--- src/rtl/muldiv_pkg.sv ---
// Shared definitions for the multi-cycle multiply/divide/modulo unit.
// Contents: operation encodings, FSM state encoding, the quotient value
// returned on divide-by-zero, and a helper that classifies an opcode.
package muldiv_pkg;

   typedef enum logic [1:0] {
      OP_MUL = 2'd0,
      OP_DIV = 2'd1,
      OP_MOD = 2'd2,
      OP_RSV = 2'd3   // reserved, executed as MUL
   } op_e;

   typedef enum logic [1:0] {
      IDLE   = 2'd0,
      RUN    = 2'd1,
      FINISH = 2'd2
   } state_e;

   // Wide enough for any supported WIDTH; users slice the low WIDTH bits.
   localparam int MAX_WIDTH = 64;
   localparam logic [MAX_WIDTH-1:0] DIV0_QUOTIENT = {MAX_WIDTH{1'b1}};

   // True for the operations that run the restoring-division sequence.
   function automatic logic is_div_op(input op_e op);
      return (op == OP_DIV) || (op == OP_MOD);
   endfunction

endpackage

--- src/rtl/muldiv_if.sv ---
// Core <-> multiply/divide unit bus.
// master (core): drives start, op, a, b; observes busy, stall, done,
//                result, div_by_zero.
// slave  (unit): the reverse.
interface muldiv_if #(
   parameter int WIDTH = 32
);
   logic             start;
   logic [1:0]       op;
   logic [WIDTH-1:0] a;
   logic [WIDTH-1:0] b;
   logic             busy;
   logic             stall;
   logic             done;
   logic [WIDTH-1:0] result;
   logic             div_by_zero;

   modport master (
      output start, op, a, b,
      input  busy, stall, done, result, div_by_zero
   );

   modport slave (
      input  start, op, a, b,
      output busy, stall, done, result, div_by_zero
   );
endinterface

--- src/rtl/muldiv_datapath.sv ---
// Operand, accumulator and remainder registers plus the single-iteration
// step logic shared by shift-add multiply and restoring division.
// Ports:
//   clk, reset  rising-edge clock, synchronous active-high reset
//   load        capture a/b as fresh operands and clear the accumulator
//   step        perform one iteration
//   div_mode    1 = division step, 0 = multiply step
//   a, b        operands presented at load
//   quo_nxt     quotient after the current iteration
//   low_nxt     low WIDTH bits of accumulator after the current iteration
//               (product in MUL mode, remainder in DIV/MOD mode)
module muldiv_datapath #(
   parameter int WIDTH = 32
) (
   input  logic             clk,
   input  logic             reset,
   input  logic             load,
   input  logic             step,
   input  logic             div_mode,
   input  logic [WIDTH-1:0] a,
   input  logic [WIDTH-1:0] b,
   output logic [WIDTH-1:0] quo_nxt,
   output logic [WIDTH-1:0] low_nxt
);
   // x: multiplicand, or dividend that turns into the quotient as it shifts.
   // y: multiplier, or divisor.
   // acc: product accumulator, or WIDTH+1 bit partial remainder.
   logic [WIDTH-1:0] x;
   logic [WIDTH-1:0] y;
   logic [WIDTH:0]   acc;
   logic [WIDTH-1:0] x_n;
   logic [WIDTH-1:0] y_n;
   logic [WIDTH:0]   acc_n;
   logic [WIDTH:0]   rem_sh;

   // Next-state values for one multiply or division iteration.
   always_comb begin
      // The remainder never reaches the divisor, so its top bit is zero and
      // truncating after the shift loses nothing.
      rem_sh = (WIDTH+1)'({acc, x[WIDTH-1]});
      x_n    = x;
      y_n    = y;
      acc_n  = acc;
      if (div_mode) begin
         if (rem_sh >= {1'b0, y}) begin
            acc_n = rem_sh - {1'b0, y};
            x_n   = {x[WIDTH-2:0], 1'b1};
         end else begin
            acc_n = rem_sh;
            x_n   = {x[WIDTH-2:0], 1'b0};
         end
      end else begin
         if (y[0]) begin
            acc_n = {1'b0, acc[WIDTH-1:0] + x};
         end else begin
            acc_n = {1'b0, acc[WIDTH-1:0]};
         end
         x_n = {x[WIDTH-2:0], 1'b0};
         y_n = {1'b0, y[WIDTH-1:1]};
      end
   end

   assign quo_nxt = x_n;
   assign low_nxt = acc_n[WIDTH-1:0];

   // Operand and accumulator registers.
   always_ff @(posedge clk) begin
      if (reset) begin
         x   <= {WIDTH{1'b0}};
         y   <= {WIDTH{1'b0}};
         acc <= {(WIDTH+1){1'b0}};
      end else if (load) begin
         x   <= a;
         y   <= b;
         acc <= {(WIDTH+1){1'b0}};
      end else if (step) begin
         x   <= x_n;
         y   <= y_n;
         acc <= acc_n;
      end else begin
         x   <= x;
         y   <= y;
         acc <= acc;
      end
   end

endmodule

--- src/rtl/muldiv_sequencer.sv ---
// Multi-cycle unsigned multiply / divide / modulo unit.
// A start pulse in IDLE latches the operands; the unit then runs WIDTH
// shift-add or restoring-division iterations while holding stall high, and
// pulses done for one cycle with the registered result.
// Ports:
//   clk    rising-edge clock
//   reset  synchronous active-high reset
//   bus    muldiv_if.slave: start/op/a/b in; busy/stall/done/result/
//          div_by_zero out
// Build option: define MULDIV_EARLY_OUT_EN to skip the iterations for
// MUL with a zero operand and for DIV/MOD with a < b.
module muldiv_sequencer
   import muldiv_pkg::*;
#(
   parameter int WIDTH = 32
) (
   input  logic    clk,
   input  logic    reset,
   muldiv_if.slave bus
);
   localparam int CW = $clog2(WIDTH + 1);

   state_e           state;
   logic [CW-1:0]    count;
   op_e              op_q;
   logic             done_q;
   logic [WIDTH-1:0] result_q;
   logic             dbz_q;

   op_e              in_op;
   logic             in_div;
   logic             in_b_zero;
   logic             early_out;
   logic [WIDTH-1:0] early_result;
   logic             load;
   logic             step;
   logic             div_mode;
   logic [WIDTH-1:0] quo_nxt;
   logic [WIDTH-1:0] low_nxt;

   assign in_op     = op_e'(bus.op);
   assign in_div    = is_div_op(in_op);
   assign in_b_zero = (bus.b == {WIDTH{1'b0}});
   assign load      = (state == IDLE) && bus.start;
   assign step      = (state == RUN);
   assign div_mode  = is_div_op(op_q);

   // Trivial operations that need no iterations.
   always_comb begin
      early_out    = 1'b0;
      early_result = {WIDTH{1'b0}};
`ifdef MULDIV_EARLY_OUT_EN
      if (!in_div && ((bus.a == {WIDTH{1'b0}}) || in_b_zero)) begin
         early_out    = 1'b1;
         early_result = {WIDTH{1'b0}};
      end else if (in_div && (bus.a < bus.b)) begin
         early_out    = 1'b1;
         early_result = (in_op == OP_MOD) ? bus.a : {WIDTH{1'b0}};
      end else begin
         early_out    = 1'b0;
         early_result = {WIDTH{1'b0}};
      end
`else
      early_out    = 1'b0;
      early_result = {WIDTH{1'b0}};
`endif
   end

   muldiv_datapath #(.WIDTH(WIDTH)) u_datapath (
      .clk      (clk),
      .reset    (reset),
      .load     (load),
      .step     (step),
      .div_mode (div_mode),
      .a        (bus.a),
      .b        (bus.b),
      .quo_nxt  (quo_nxt),
      .low_nxt  (low_nxt)
   );

   // Control FSM with registered done/result/div_by_zero.
   always_ff @(posedge clk) begin
      if (reset) begin
         state    <= IDLE;
         count    <= {CW{1'b0}};
         op_q     <= OP_MUL;
         done_q   <= 1'b0;
         result_q <= {WIDTH{1'b0}};
         dbz_q    <= 1'b0;
      end else begin
         done_q <= 1'b0;
         case (state)
            IDLE: begin
               if (bus.start) begin
                  op_q  <= in_op;
                  count <= CW'(WIDTH);
                  dbz_q <= 1'b0;
                  if (in_div && in_b_zero) begin
                     // Divide by zero: quotient all ones, remainder = dividend.
                     state    <= FINISH;
                     done_q   <= 1'b1;
                     dbz_q    <= 1'b1;
                     result_q <= (in_op == OP_MOD) ? bus.a
                                                   : DIV0_QUOTIENT[WIDTH-1:0];
                  end else if (early_out) begin
                     state    <= FINISH;
                     done_q   <= 1'b1;
                     result_q <= early_result;
                  end else begin
                     state <= RUN;
                  end
               end else begin
                  state <= IDLE;
               end
            end
            RUN: begin
               count <= count - CW'(1);
               if (count == CW'(1)) begin
                  // Capture the outcome of the final iteration directly.
                  state    <= FINISH;
                  done_q   <= 1'b1;
                  result_q <= (op_q == OP_DIV) ? quo_nxt : low_nxt;
               end else begin
                  state <= RUN;
               end
            end
            FINISH: begin
               state <= IDLE;
            end
            default: begin
               state <= IDLE;
            end
         endcase
      end
   end

   assign bus.busy        = (state != IDLE);
   // Low in FINISH so the core retires and writes back that cycle.
   assign bus.stall       = ((state == IDLE) && bus.start) || (state == RUN);
   assign bus.done        = done_q;
   assign bus.result      = result_q;
   assign bus.div_by_zero = dbz_q;

endmodule

--- src/flat_wrapper.sv ---
// flat-port wrapper written by rule: the top's interface ports become plain ports
module muldiv_sequencer_flat import muldiv_pkg::*;
#(
   parameter int WIDTH = 32
)
  (clk, reset, bus_start, bus_op, bus_a, bus_b, bus_busy, bus_stall, bus_done, bus_result, bus_div_by_zero);
  muldiv_if #(.WIDTH(WIDTH)) bus_i ();
  input  logic clk;
  input  logic reset;
  input wire logic [$bits(bus_i.start)-1:0] bus_start;
  input wire logic [$bits(bus_i.op)-1:0] bus_op;
  input wire logic [$bits(bus_i.a)-1:0] bus_a;
  input wire logic [$bits(bus_i.b)-1:0] bus_b;
  output wire logic [$bits(bus_i.busy)-1:0] bus_busy;
  output wire logic [$bits(bus_i.stall)-1:0] bus_stall;
  output wire logic [$bits(bus_i.done)-1:0] bus_done;
  output wire logic [$bits(bus_i.result)-1:0] bus_result;
  output wire logic [$bits(bus_i.div_by_zero)-1:0] bus_div_by_zero;
  assign bus_i.start = bus_start;
  assign bus_i.op = bus_op;
  assign bus_i.a = bus_a;
  assign bus_i.b = bus_b;
  assign bus_busy = bus_i.busy;
  assign bus_stall = bus_i.stall;
  assign bus_done = bus_i.done;
  assign bus_result = bus_i.result;
  assign bus_div_by_zero = bus_i.div_by_zero;
  muldiv_sequencer #(.WIDTH(WIDTH)) u_core (.clk(clk), .reset(reset), .bus(bus_i));
endmodule
--- config.mk ---
export PLATFORM = asap7
export DESIGN_NAME = muldiv_sequencer_flat
export DESIGN_NICKNAME = d
export VERILOG_FILES = /design/src/rtl/muldiv_pkg.sv /design/src/rtl/muldiv_if.sv /design/src/rtl/muldiv_datapath.sv /design/src/rtl/muldiv_sequencer.sv /design/src/flat_wrapper.sv
export SDC_FILE = /design/constraint.sdc
export NUM_CORES = 1
export LEC_CHECK = 0
export BUFFER_PORTS_ARGS = -buffer_cell BUFx2_ASAP7_75t_R
export CORE_MARGIN = 1.5
export CORE_UTILIZATION = 44
export CORNER = TC
export CTS_CLUSTER_DIAMETER = 30
export CTS_CLUSTER_SIZE = 8
export DETAILED_ROUTE_END_ITERATION = 8
export PLACE_DENSITY = 0.73
export SETUP_SLACK_MARGIN = 50.0
export SYNTH_ARGS = -nofsm -noshare
export SYNTH_HDL_FRONTEND = slang
export SYNTH_HIERARCHICAL = 1
export SYNTH_MINIMUM_KEEP_SIZE = 0
export SYNTH_SLANG_ARGS = --single-unit
--- constraint.sdc ---
# times in ps, capacitances in fF
create_clock -name clk -period 1298 [get_ports clk]
set_input_delay 129.8 -clock clk [delete_from_list [all_inputs] [get_ports clk]]
set_output_delay 129.8 -clock clk [all_outputs]
set_load 0.5 [all_outputs]
* Yosys cells after proc, flatten, opt, wreduce, memory -nomap -nowiden
Index checks and enable logic that the tools add are counted.
** Storage, ports and cells
- Input bits :: 69
- Register bits :: 140
- Output and inout port bits :: 36
** Cells by class
- Multiplexer cells :: 26
- Add/subtract/negate cells :: 3
- $lt $le $gt $ge :: 1
- Reductions and logical operators :: 15
- Equal/unequal tests :: 10
** Operator list (count)
- 2-to-1 mux 32 bit :: 13
- one-hot mux 32 bit (2 select lines) :: 1
- greater-or-equal comparator 33 x 32 -> 1 bit :: 1
- adder 32 bit :: 1
- zero test 32 bit :: 1
- subtractor 32 bit :: 1
- one-hot mux 6 bit (2 select lines) :: 1
- == test 2 x 1 -> 1 bit (second input constant) :: 3
- == test 6 x 1 -> 1 bit (second input constant) :: 1
- 2-to-1 mux 2 bit :: 3
- 2-to-1 mux 6 bit :: 1
- AND reduction 2 bit :: 3
- nonzero test 2 bit :: 3
- subtractor 6 x 1 -> 6 bit (second input constant) :: 1
- 2-to-1 mux 1 bit :: 5
- == test 2 bit (second input constant) :: 2
- != test 2 x 1 -> 1 bit (second input constant) :: 2
- != test 2 bit (second input constant) :: 2
- one-hot mux 2 bit (2 select lines) :: 1
- AND reduction 4 bit :: 1
- logical OR 1 bit :: 3
- logical AND 1 bit :: 2
- zero test 2 bit :: 1
- one-hot mux 1 bit (2 select lines) :: 1
- OR reduction 2 bit :: 1

* Longest topological paths before layout
Gate-level depths: netlist of run 1.
- Word-level depth :: 6
- Gate-level depth with buffers :: 16

* Hierarchy
The synthesis of run 1 kept the hierarchy.
** Modules (own cells, without submodules)
- muldiv_datapath :: area each 169.332 µm², instances 1, seq. area each 27.994 µm², cells an instance 1480
- muldiv_sequencer :: area each 45.402 µm², instances 1, seq. area each 12.539 µm², cells an instance 368

* Worst setup path after synthesis of run 1
No wires, ideal clock.
- Path kind :: flip-flop to flip-flop
- Start point :: reg u_core.u_datapath.y[0]
- End point :: reg u_core.result_q[28] (netlist: u_core/bus.result[28])
- Buffers on the path :: 2
- Clock period less this slack :: 535.8 ps
- Arrival time :: 530.6 ps
- Required time :: 1292.8 ps
- Path slack :: 762.2 ps
- Stages on the path, launching flop included :: 17
- Path through :: DFFHQNx1 -> BUFx2 -> INVx1 -> AND2x2 -> FAx1 -> MAJx2 -> OA21x2 -> AO21x2 -> AO222x2 -> AO32x1 -> OR5x1 -> OA211x2 -> OA211x2 -> BUFx6f -> AND2x2 -> OR3x1 -> AO31x2
** Between the ends
- Cells in the longest elaborated chain, start to end :: 6
** RTL lines
- start, declared :: line muldiv_datapath.sv:29 : logic [WIDTH-1:0] y;
- start signal, assigned :: line muldiv_datapath.sv:70 : y <= {WIDTH{1'b0}};
- start signal, assigned :: line muldiv_datapath.sv:78 : y <= y_n;
- start signal, assigned :: line muldiv_datapath.sv:82 : y <= y;
- subtractor 32 bit or greater-or-equal comparator 33 x 32 -> 1 bit (tied branches) :: line muldiv_datapath.sv:46, muldiv_datapath.sv:45
- 2-to-1 mux 32 bit :: line muldiv_datapath.sv:45 : if (rem_sh >= {1'b0, y}) begin
- 2-to-1 mux 32 bit * :: line muldiv_datapath.sv:44 : if (div_mode) begin
- named net u_core.low_nxt[28] :: line muldiv_sequencer.sv:39 : logic [WIDTH-1:0] low_nxt;
- 2-to-1 mux 32 bit * :: line muldiv_sequencer.sv:122 : result_q <= (op_q == OP_DIV) ? quo_nxt : low_nxt;
- 2-to-1 mux 32 bit * :: line muldiv_sequencer.sv:118 : if (count == CW'(1)) begin
- one-hot mux 32 bit (2 select lines) * :: line muldiv_sequencer.sv:92 : case (state)
- end signal, assigned :: line muldiv_sequencer.sv:88 : result_q <= {WIDTH{1'b0}};
- end signal, assigned :: line muldiv_sequencer.sv:103 : result_q <= (in_op == OP_MOD) ? bus.a
- end signal, assigned :: line muldiv_sequencer.sv:122
- end, declared :: line muldiv_sequencer.sv:27 : logic [WIDTH-1:0] result_q;
The timed path passes the listed nets; every way through them passes the cells marked *. The select of a mux whose other input is x is not followed.
A chain may end at the register's enable or synchronous reset.

* Final worst setup path of run 1
Same ends and word-level chain as after synthesis.

==> results by group, run 1 <==
Clock tree
  • CTS Buffer Depth: 2
  • Setup Fix Bufs, Post-CTS: 0
  • Clk slew on worst S/H paths: 13 ps
  • Root Buffer: BUFx8
  • # clock sinks: 139
  • CTS Hold Buffers Added: 0
  • TritonCTS clock tree: done
  • Post-cts resize count: 0
  • Worst-Skew Late Latency: 81 ps
  • CTS Buf Count: 17
  • H-tree depth: 4

Min path
  • Class of the worst hold path: register to register
  • Hold wc startpoint: u_core/count[3]
  • Hold path depth: 2
  • Worst hold path endpoint: u_core/count[3]

Drt
  • Wire per inst: 2.80 um
  • DR vias: 17000
  • DRT Pass-1 Iters: 4
  • DRT iter0 DRCs: 407
  • Routed WL: 5490 um
  • Post-route ant nets: 0
  • Drc violations: 0
  • Vias per inst: 8.68

Place
  • Hpwl dp: 4110 um
  • Setup WS pre-CTS: 633 ps
  • GPL Wtd Cong: 0.602
  • IO Port Bufs: 104

Status
  • Status: finished, final reports clean

Global route
  • Grt total ovfl: 0
  • GRT busiest layer: M2
  • GRT Total Usage: 0.100
  • M4 usage: 0.0305
  • Vias in the first global route: 14600
  • Largest net degree at the start of global routing: 70
  • M2 Usage GRT: 0.253
  • Global-route wire length before repair: 8160 um
  • M3 usage: 0.186

Timing
  • Clk_skew: 7.26 ps
  • Hold_ws: 71.7 ps
  • Crit share post-route: 0.518
  • Hold Fails Final Rpt: 0
  • Pins Over Slew Limit: 0
  • RSZ-0062 raised after global routing: false
  • Setup-failing EPs final: 0
  • Setup TNS Final: 0 ps
  • FMAX: 1.49 GHz
  • Crit path time final: 673 ps
  • Relative slew slack: 0.171
  • Worst Setup Slack, final: 625 ps
  • Slew @ Worst Pin: 265 ps

Floorplan
  • Initial Util: 0.446
  • Ports: 105
  • Row count: 81
  • Die Y-Extent: 25.1 um
  • Chip width: 25.1 um
  • Core Area: 482 um^2
  • Die area: 630 um^2

Logic synthesis
  • Fraction of registers with async set or reset after synthesis: 0
  • #FFs+latches synth: 139
  • XOR/XNOR Fraction of Synth Area: 0.111
  • Distinct cells, synth: 51
  • Synth top area cells: DFFHQNx1, AND2x2, XNOR2x2, OA21x2, AO21x1
  • Synth top area share: 0.189
  • Area leader, netlist: DFFHQNx1
  • Compound-cell area share of the yosys netlist: 0.310
  • Post-Syn Nets: 1919
  • Synthesized area per cell: 0.116 um^2
  • Simple-Gate Fraction of Synth Area: 0.264
  • Largest family of logic cells by synthesized area: compound AO/OA/AOI/OAI gates
  • Sequential area share after synthesis: 0.189
  • Cell area after synthesis: 215 um^2
  • Ys flop type: DFFHQNx1
  • Adder-Cell Fraction of Synth Area: 0.0227
  • Post-Synthesis Cells: 1848
  • Synthesis Warnings: 34

Layout
  • Ratio of cells with drive above 1 in the final layout: 0.466
  • Sequential cell area: 40.5 um^2
  • Syn-to-layout area delta: 3.02%
  • Multi-input gate area: 152 um^2
  • Most common cell after layout, fill and taps aside: AND2x2
  • Fill count: 2324
  • Final layout net count: 1859
  • Most frequent cells in the layout: AND2x2, AO21x1, DFFHQNx1, INVx1, OA21x2
  • Diodes inserted: 0
  • Fin util: 0.459

Worst setup path
  • Crit path max-delay cell type: INVx1
  • Worst-path fanout max: 43
  • Reg2reg setup slack: 625 ps
  • Critical path class: register to register
  • Crit-path cells: BUFx3 -> INVx1 -> AND2x2 -> FAx1 -> MAJx2 -> OA21x2 -> AO21x2 -> AO222x2 -> AO32x1 -> OR5x1 -> OA211x2 -> OA211x2 -> AND2x2 -> OR3x1 -> AO31x2
  • Crit. End Element: register
  • FF-to-FF Start: u_core/u_datapath/y[0]
  • Worst Path Required: 1371 ps
  • CP peak stage delay: 109 ps
  • Critical path arrival: 746 ps
  • R2r endpoint: u_core/bus.result[28]
  • R2R cell count: 15
  • Element type at the critical path start: register

Pwr
  • Int Pwr: 430 uW
  • Pwr/cell area: 2930 mW/mm^2
  • Net Sw Power: 217 uW
  • Worst VDD drop: 0.00242 V
  • Clock share of power: 0.327
  • Logic pwr share: 0.419
  • Sequential Power Share: 0.254
  • Leakage power: 212 nW
  • Switching part of the total: 0.335
  • Overall Power: 648 uW

Run
  • # Max-Cap Violations: 0
per-layer routing:
metal  up-vias  share of wire  wire (um)
M1        6265              -          -
M2        9333           0.41       2240
M3        1350           0.45       2500
M4          84           0.12        654
M5           0          0.017         96
M6           0              0          0
M7           -              0          0
logic make-up after synthesis:
group | after synthesis
AO/OA/AOI/OAI | 565
XOR/XNOR | 146
adder cells (fa/ha/maj) | 36
buffers and inverters | 337
flip-flops | 139
AND/OR/NAND/NOR | 625
synthesized netlist by cell type, drive strengths merged, types with 29 or more instances:
library cell,number
BUF,192
AND2,189
AO21,158
INV,145
DFFHQN,139
OA21,136
NAND2,127
XNOR2,110
OA211,108
OR3,84
AND3,75
AND4,58
OR2,37
XOR2,36
MAJ,34
AO31,33
OAI21,29
worst max-delay path by stage:
stage                                 from                     to  slack (ps)  cells past startpoint
CTS                 u_core/u_datapath/y[0]  u_core/bus.result[28]         627                     15
global placement    u_core/u_datapath/y[0]  u_core/bus.result[28]         638                     15
finish              u_core/u_datapath/y[0]  u_core/bus.result[28]         625                     15
detailed placement  u_core/u_datapath/y[0]  u_core/bus.result[28]         633                     15
floorplan           u_core/u_datapath/y[0]  u_core/bus.result[28]         762                     16
global route        u_core/u_datapath/y[0]  u_core/bus.result[28]         611                     15
worst max-delay path: cells and delay by family, from the launching register on:
| family | cells | cell delay (ps) |
|---|---|---|
| buffers and inverters | 2 | 162 |
| AO/OA/AOI/OAI | 7 | 239 |
| adder cells (fa/ha/maj) | 2 | 67 |
| AND/OR/NAND/NOR | 4 | 144 |
| flip-flops | 1 | 48 |
state kept, by name (all words and copies together) (netlist names):
register	count
u_core/state	2
u_core/u_datapath/x	32
u_core/u_datapath/acc	32
u_core/op_q	2
u_core/u_datapath/y	32
u_core/count	6
u_core/bus.div_by_zero	1
u_core/bus.result	32
area by class of cell:
class,count,share of cell area
clock buffer,26,0.0391
inverter,145,0.0293
timing repair buffer,113,0.0381
sequential,139,0.183
multi-input combinational,1372,0.687
clock inverter,6,0.00237
tap,162,0.0214
per-stage QoR:
stage                     cells  cell area (um^2)
after floorplan            1848               215
after global placement     1931               212
after detailed placement   1931               212
after CTS                  1963               221
after global routing       1963               221
final                      1963               221
power by group through the flow:
stage               clock network (mW)  logic [mW]  registers [mW]
detailed placement                   0       0.267           0.167
global route                     0.216       0.281           0.165
CTS                              0.212       0.268           0.164
floorplan                            0       0.262           0.153
finish                           0.212       0.271           0.164
global placement                     0       0.265           0.167
Power figures use the tool's default switching activity.
==> run 2, diff against run 1 <==
==> constraint.sdc (replaced) <==
# times in ps, capacitances in fF
create_clock -name clk -period 660 [get_ports clk]
set_input_delay 66 -clock clk [delete_from_list [all_inputs] [get_ports clk]]
set_output_delay 66 -clock clk [all_outputs]
set_load 0.5 [all_outputs]
==> run 2 against run 1 <==
Compared with the run above: sequential power up 96%; total power rose by 91%; clock-buffer cell count fell by 2; routed wire length increased by 2.1%; largest cell class unchanged; first-iteration DRC count increased by 3.4%; fmax up 14%; final cell count grew 0.66%; setup slack worse by 560 ps; sequential cell count did not move; register-to-register slack worse by 560 ps; global-route usage increased by 0.30 points.
==> results by group, run 2 (synthesized netlist as in run 1, its figures left out) <==
Drt
  • M2 WL: 2220 um (-0.76%)
  • Routed WL: 5610 um (+2.1%)
  • Wire per inst: 2.84 um (+1.4%)
  • Routed wl M3: 2580 um (+3.4%)
  • Drc violations: 0 (unchanged)
  • Vias per inst: 8.65 (-0.30%)
  • DR vias: 17100 (+0.36%)
  • DRT Pass-1 Iters: 4 (unchanged)
  • M4 WL post-DR: 671 um (+2.6%)
  • DRT iter0 DRCs: 421 (+3.4%)
  • Post-route ant nets: 0 (unchanged)

Clock tree
  • # clock sinks: 139 (unchanged)
  • H-tree depth: 4 (unchanged)
  • Setup Fix Bufs, Post-CTS: 0 (unchanged)
  • CTS Buf Count: 17 (unchanged)
  • TritonCTS clock tree: done
  • Worst-Skew Late Latency: 82 ps (about the same)
  • Post-cts resize count: 0 (unchanged)
  • Root Buffer: BUFx8
  • CTS Buffer Depth: 2 (unchanged)
  • Clk slew on worst S/H paths: 14 ps (about the same)
  • CTS Hold Buffers Added: 0 (unchanged)

Floorplan
  • Die Y-Extent: 25.1 um (unchanged)
  • Core Area: 482 um^2 (unchanged)
  • Die area: 630 um^2 (unchanged)
  • Row count: 81 (unchanged)
  • Chip width: 25.1 um (unchanged)
  • Initial Util: 0.446 (unchanged)
  • Ports: 105 (unchanged)

Pwr
  • Clock share of power: 0.303 (-0.024)
  • Overall Power: 1.24 mW (+91%)
  • Logic pwr share: 0.436 (+0.017)
  • Net Sw Power: 429 uW (+98%)
  • Worst VDD drop: 0.00459 V (+90%)
  • Sequential Power Share: 0.261 (+0.007)
  • Switching part of the total: 0.347 (+0.0125)
  • Leakage power: 212 nW (about the same)
  • Pwr/cell area: 5580 mW/mm^2 (+91%)
  • Int Pwr: 806 uW (+87%)

Layout
  • Fin area: 221 um^2 (+0.12%)
  • Ratio of cells with drive above 1 in the final layout: 0.470 (+0.00382)
  • Diodes inserted: 0 (unchanged)
  • Final layout net count: 1872 (+0.70%)
  • Most frequent cells in the layout: AND2x2, AO21x1, DFFHQNx1, INVx1, OA21x2
  • Syn-to-layout area delta: 3.14%
  • Most common cell after layout, fill and taps aside: AND2x2

Timing
  • Setup TNS Final: 0 ps (unchanged)
  • Hold Fails Final Rpt: 0 (unchanged)
  • Setup-failing EPs final: 0 (unchanged)
  • Crit path time final: 592 ps (-81.3 ps)
  • RSZ-0062 raised after global routing: false
  • Clk_skew: 8.37 ps (+1.11 ps)
  • FMAX: 1.69 GHz (+14%)
  • Crit share post-route: 0.897 (+0.378)
  • Slew @ Worst Pin: 258 ps (-6.91 ps)
  • Pins Over Slew Limit: 0 (unchanged)
  • Relative slew slack: 0.193 (+0.0216)

Place
  • Hpwl dp: 4230 um (+2.8%)
  • IO Port Bufs: 104 (unchanged)
  • DP Area: 213 um^2 (+0.51%)
  • GPL Wtd Cong: 0.583 (-3.2%)

Status
  • Status: finished, final reports clean

Global route
  • Largest net degree at the start of global routing: 65 (-7.1%)
  • Grt total ovfl: 0 (unchanged)
  • Global-route wire length before repair: 8340 um (+2.2%)
  • Vias in the first global route: 14800 (+1.4%)
  • GRT Total Usage: 0.103 (+0.00297)

Worst setup path
  • Crit-path leading delay family: compound AO/OA/AOI/OAI gates
  • Crit. End Element: register
  • Element type at the critical path start: register
  • Worst-path fanout max: 16 (-63%)
  • Crit path max-delay cell type: DFFHQNx1
  • Critical path arrival: 665 ps (-81 ps)
  • Buf/Inv on CP: 1 (-1)
  • CP peak stage delay: 96 ps (-13 ps)
  • Critical path class: register to register
  • Crit-path cells: INVx1 -> AO22x1 -> AO32x1 -> AO221x1 -> AO221x1 -> OA21x2 -> NOR2x1 -> OR3x1 -> XNOR2x2 -> AO21x1 -> AND2x2 -> OR3x1 -> AO31x2
  • Worst Path Required: 733 ps (-638 ps)

Run
  • # Max-Cap Violations: 0 (unchanged)

Min path
  • Class of the worst hold path: input port to register
## run 2: worst paths after layout
check                           depth (start not counted)                       to                 startpoint  slack, ps
worst max-delay path                                   13    u_core/bus.result[24]  u_core/u_datapath/acc[11]         68
worst min-delay path                                    3  u_core/u_datapath/y[31]                  bus_b[31]          9
worst max register to register                         13    u_core/bus.result[24]  u_core/u_datapath/acc[11]         68
worst min register to register                          2          u_core/count[3]            u_core/count[3]         71
## run 2: cell type report
cell class / instances / area, um^2
Clock buffer: 24 / 7.44
Inverter: 145 / 6.49
Tap cell: 162 / 4.72
Multi-Input combinational cell: 1372 / 152
Timing Repair Buffer: 126 / 9.51
Clock inverter: 8 / 0.919
Sequential cell: 139 / 40.5
Fill cell: 2427 / 260
## run 2: power by group through the flow
stage | Sequential, mW | Combinational [mW] | Clock [mW]
2_1_floorplan | 0.300 | 0.514 | 0
3_3_place_gp | 0.327 | 0.527 | 0
5_1_grt | 0.323 | 0.556 | 0.386
4_1_cts | 0.321 | 0.532 | 0.377
6_report | 0.322 | 0.539 | 0.375
3_5_place_dp | 0.328 | 0.530 | 0
## run 2: worst reg2reg max path: cells and delay by family (launching register included)
kind                   cells  stage delay (ps)
AO/OA/AOI/OAI              7              245
XOR/XNOR                   1               37
flip-flops                 1               96
AND/OR/NAND/NOR            4              160
buffers and inverters      1               46
## run 2: per-layer routing
layer | share of wire | track usage
M6 | 0.00054 | 0
M7 | 0 | 0
M5 | 0.022 | 0.0220
M2 | 0.40 | 0.249
M3 | 0.46 | 0.196
M4 | 0.12 | 0.0354
## run 2: through the flow
| stage | setup slack (ps) | hold WS [ps] | util | cells |
|---|---|---|---|---|
| 2_1_floorplan | 124 | 60.7 | - | 1848 |
| 3_3_place_gp | 97.0 | 69.6 | 0.442 | 1944 |
| 3_5_place_dp | 87.5 | 70.4 | 0.442 | 1944 |
| 4_1_cts | 77.0 | 7.69 | 0.460 | 1976 |
| 5_1_grt | 54.2 | 7.32 | 0.460 | 1976 |
| 6_report | 68.3 | 9.46 | 0.460 | 1976 |
==> run 3, diff against run 2 <==
--- a/config.mk
+++ b/config.mk
@@ -13,6 +13,7 @@
 export CTS_CLUSTER_SIZE = 8
 export DETAILED_ROUTE_END_ITERATION = 8
 export PLACE_DENSITY = 0.73
+export REMOVE_ABC_BUFFERS = 1
 export SETUP_SLACK_MARGIN = 50.0
 export SYNTH_ARGS = -nofsm -noshare
 export SYNTH_HDL_FRONTEND = slang
==> run 3 against run 2 <==
Compared with the run above: sequential cell count stayed put; routed wire length is 3.4% higher; final cell count hardly changed; worst hold slack worse by 1.4 ps; setup slack worse by 2.4 ps; clock power is 3% lower; die area stayed put; first-iteration DRC count is 2.1% higher; sequential share of layout area hardly changed; highest routed layer is now M7; register-to-register slack worse by 2 ps.
==> results by group, run 3 (synthesized netlist as in run 1, its figures left out) <==
Global route
  • GRT Total Usage: 0.107 (+0.00362)
  • Vias in the first global route: 15200 (+2.4%)
  • Grt total ovfl: 0 (unchanged)
  • Largest net degree at the start of global routing: 65 (unchanged)
  • Global-route wire length before repair: 8600 um (+3.1%)

Worst setup path
  • FF-to-FF Start: u_core/u_datapath/acc[11]
  • Element type at the critical path start: register
  • Crit path max-delay cell type: DFFHQNx1
  • R2r endpoint: u_core/bus.result[24]
  • Worst Path Required: 733 ps (about the same)
  • R2R cell count: 13 (unchanged)
  • Critical path class: register to register
  • Crit. End Element: register
  • Crit-path cells: INVx1 -> AO22x1 -> AO32x1 -> AO221x1 -> AO221x1 -> OA21x2 -> NOR2x1 -> OR3x1 -> XNOR2x2 -> AO21x1 -> AND2x2 -> OR3x1 -> AO31x2
  • CP peak stage delay: 97 ps (about the same)
  • Worst-path fanout max: 16 (unchanged)
  • Critical path arrival: 667 ps (+3 ps)
  • Reg2reg setup slack: 66 ps (-2 ps)

Timing
  • Setup-failing EPs final: 0 (unchanged)
  • Slew @ Worst Pin: 276 ps (+17.5 ps)
  • Crit share post-route: 0.900 (+0.00358)
  • FMAX: 1.68 GHz (-0.40%)
  • RSZ-0062 raised after global routing: false
  • Hold Fails Final Rpt: 0 (unchanged)
  • Worst Setup Slack, final: 65.9 ps (-2.36 ps)
  • Setup TNS Final: 0 ps (unchanged)
  • Crit path time final: 594 ps (+2.36 ps)
  • Relative slew slack: 0.138 (-0.0546)
  • Clk_skew: 7.34 ps (-1.03 ps)
  • Pins Over Slew Limit: 0 (unchanged)
  • Hold_ws: 8.11 ps (-1.35 ps)

Clock tree
  • Post-cts resize count: 0 (unchanged)
  • Setup Fix Bufs, Post-CTS: 0 (unchanged)
  • Clk slew on worst S/H paths: 13 ps (about the same)
  • CTS Buf Count: 17 (unchanged)
  • CTS Buffer Depth: 2 (unchanged)
  • H-tree depth: 4 (unchanged)
  • CTS Hold Buffers Added: 0 (unchanged)
  • TritonCTS clock tree: done
  • Worst-Skew Late Latency: 82 ps (about the same)
  • # clock sinks: 139 (unchanged)
  • Root Buffer: BUFx8

Layout
  • Most common cell after layout, fill and taps aside: AND2x2
  • Syn-to-layout area delta: 2.96%
  • Diodes inserted: 0 (unchanged)
  • Final std cells w/o fill: 1975 (-0.051%)
  • Final layout net count: 1871 (-0.053%)
  • Fill count: 2405 (-0.91%)
  • Fin area: 221 um^2 (-0.18%)
  • Fin util: 0.459 (-0.000817)
  • Ratio of cells with drive above 1 in the final layout: 0.470 (about the same)
  • Most frequent cells in the layout: AND2x2, AO21x1, DFFHQNx1, INVx1, OA21x2

Pwr
  • Leakage power: 211 nW (-0.40%)
  • Overall Power: 1.22 mW (-0.91%)
  • Worst VDD drop: 0.00364 V (-21%)
  • Pwr/cell area: 5540 mW/mm^2 (-0.73%)

Drt
  • Vias per inst: 8.77 (+1.4%)
  • M2 WL: 2220 um (about the same)
  • Drc violations: 0 (unchanged)
  • M4 WL post-DR: 717 um (+6.9%)
  • DR vias: 17300 (+1.3%)
  • DRT iter0 DRCs: 430 (+2.1%)
  • Wire per inst: 2.93 um (+3.4%)
  • Routed wl M3: 2730 um (+5.5%)
  • Post-route ant nets: 0 (unchanged)
  • Routed WL: 5790 um (+3.4%)
  • DRT Pass-1 Iters: 4 (unchanged)

Place
  • Hpwl dp: 4200 um (-0.62%)
  • GPL Wtd Cong: 0.656 (+13%)
  • IO Port Bufs: 104 (unchanged)
  • DP Area: 213 um^2 (about the same)
  • Placed cell count: 1943 (-0.051%)
  • Setup WS pre-CTS: 82.4 ps (-5.17 ps)

Floorplan
  • Die area: 630 um^2 (unchanged)
  • Row count: 81 (unchanged)
  • Ports: 105 (unchanged)
  • Die Y-Extent: 25.1 um (unchanged)
  • Core Area: 482 um^2 (unchanged)
  • Chip width: 25.1 um (unchanged)
  • Initial Util: 0.446 (unchanged)

Run
  • # Max-Cap Violations: 0 (unchanged)

Min path
  • Worst hold path endpoint: u_core/u_datapath/y[31]
  • Hold wc startpoint: bus_b[31]
  • Class of the worst hold path: input port to register
  • Hold path depth: 3 (unchanged)

Status
  • Status: finished, final reports clean
[run 3: cell types whose count changed in the layout (fill, tap and decap cells not counted), sizes merged]
| cell | previous run | this run |
|---|---|---|
| BUF | 150 | 149 |
[run 3: power by group]
group | switching (mW) | leakage (nW) | internal, mW
Combinational | 0.261 | 168 | 0.278
Clock | 0.129 | 12.1 | 0.235
Sequential | 0.0408 | 31.0 | 0.281
[run 3: per-layer routing]
layer	vias to the layer above	share of wire	GRT usage
M6	2	0.00086	0.000192
M3	1363	0.47	0.210
M2	9532	0.38	0.259
M5	8	0.020	0.0172
M4	128	0.12	0.0315
M7	-	0.00052	0.000529
M1	6286	-	-
[run 3: area by class of cell]
class / instances / area [um^2] / share of cell area
multi-input combinational: 1372 / 152 / 0.687
sequential: 139 / 40.5 / 0.183
timing repair buffer: 125 / 9.42 / 0.0426
clock buffer: 24 / 7.07 / 0.0320
inverter: 145 / 6.49 / 0.0293
tap: 162 / 4.72 / 0.0214
clock inverter: 8 / 0.977 / 0.00442
[run 3: worst max path at each step]
stage,start,to,slack [ps],depth (start not counted)
floorplan,u_core/state[1],u_core/u_datapath/y[0],-209,6
CTS,u_core/u_datapath/acc[11],u_core/bus.result[28],77,12
global placement,u_core/u_datapath/acc[11],u_core/bus.result[28],88,12
global route,u_core/u_datapath/acc[11],u_core/bus.result[24],53,13
finish,u_core/u_datapath/acc[11],u_core/bus.result[24],66,13
detailed placement,u_core/u_datapath/acc[11],u_core/bus.result[28],82,12
[run 3: worst max-delay path, delay by kind of cell, from the launching register on]
kind / cells / cell delay, ps
compound gates: 7 / 245
simple gates: 4 / 158
flops: 1 / 97
buf+inv: 1 / 43
xor+xnor: 1 / 37
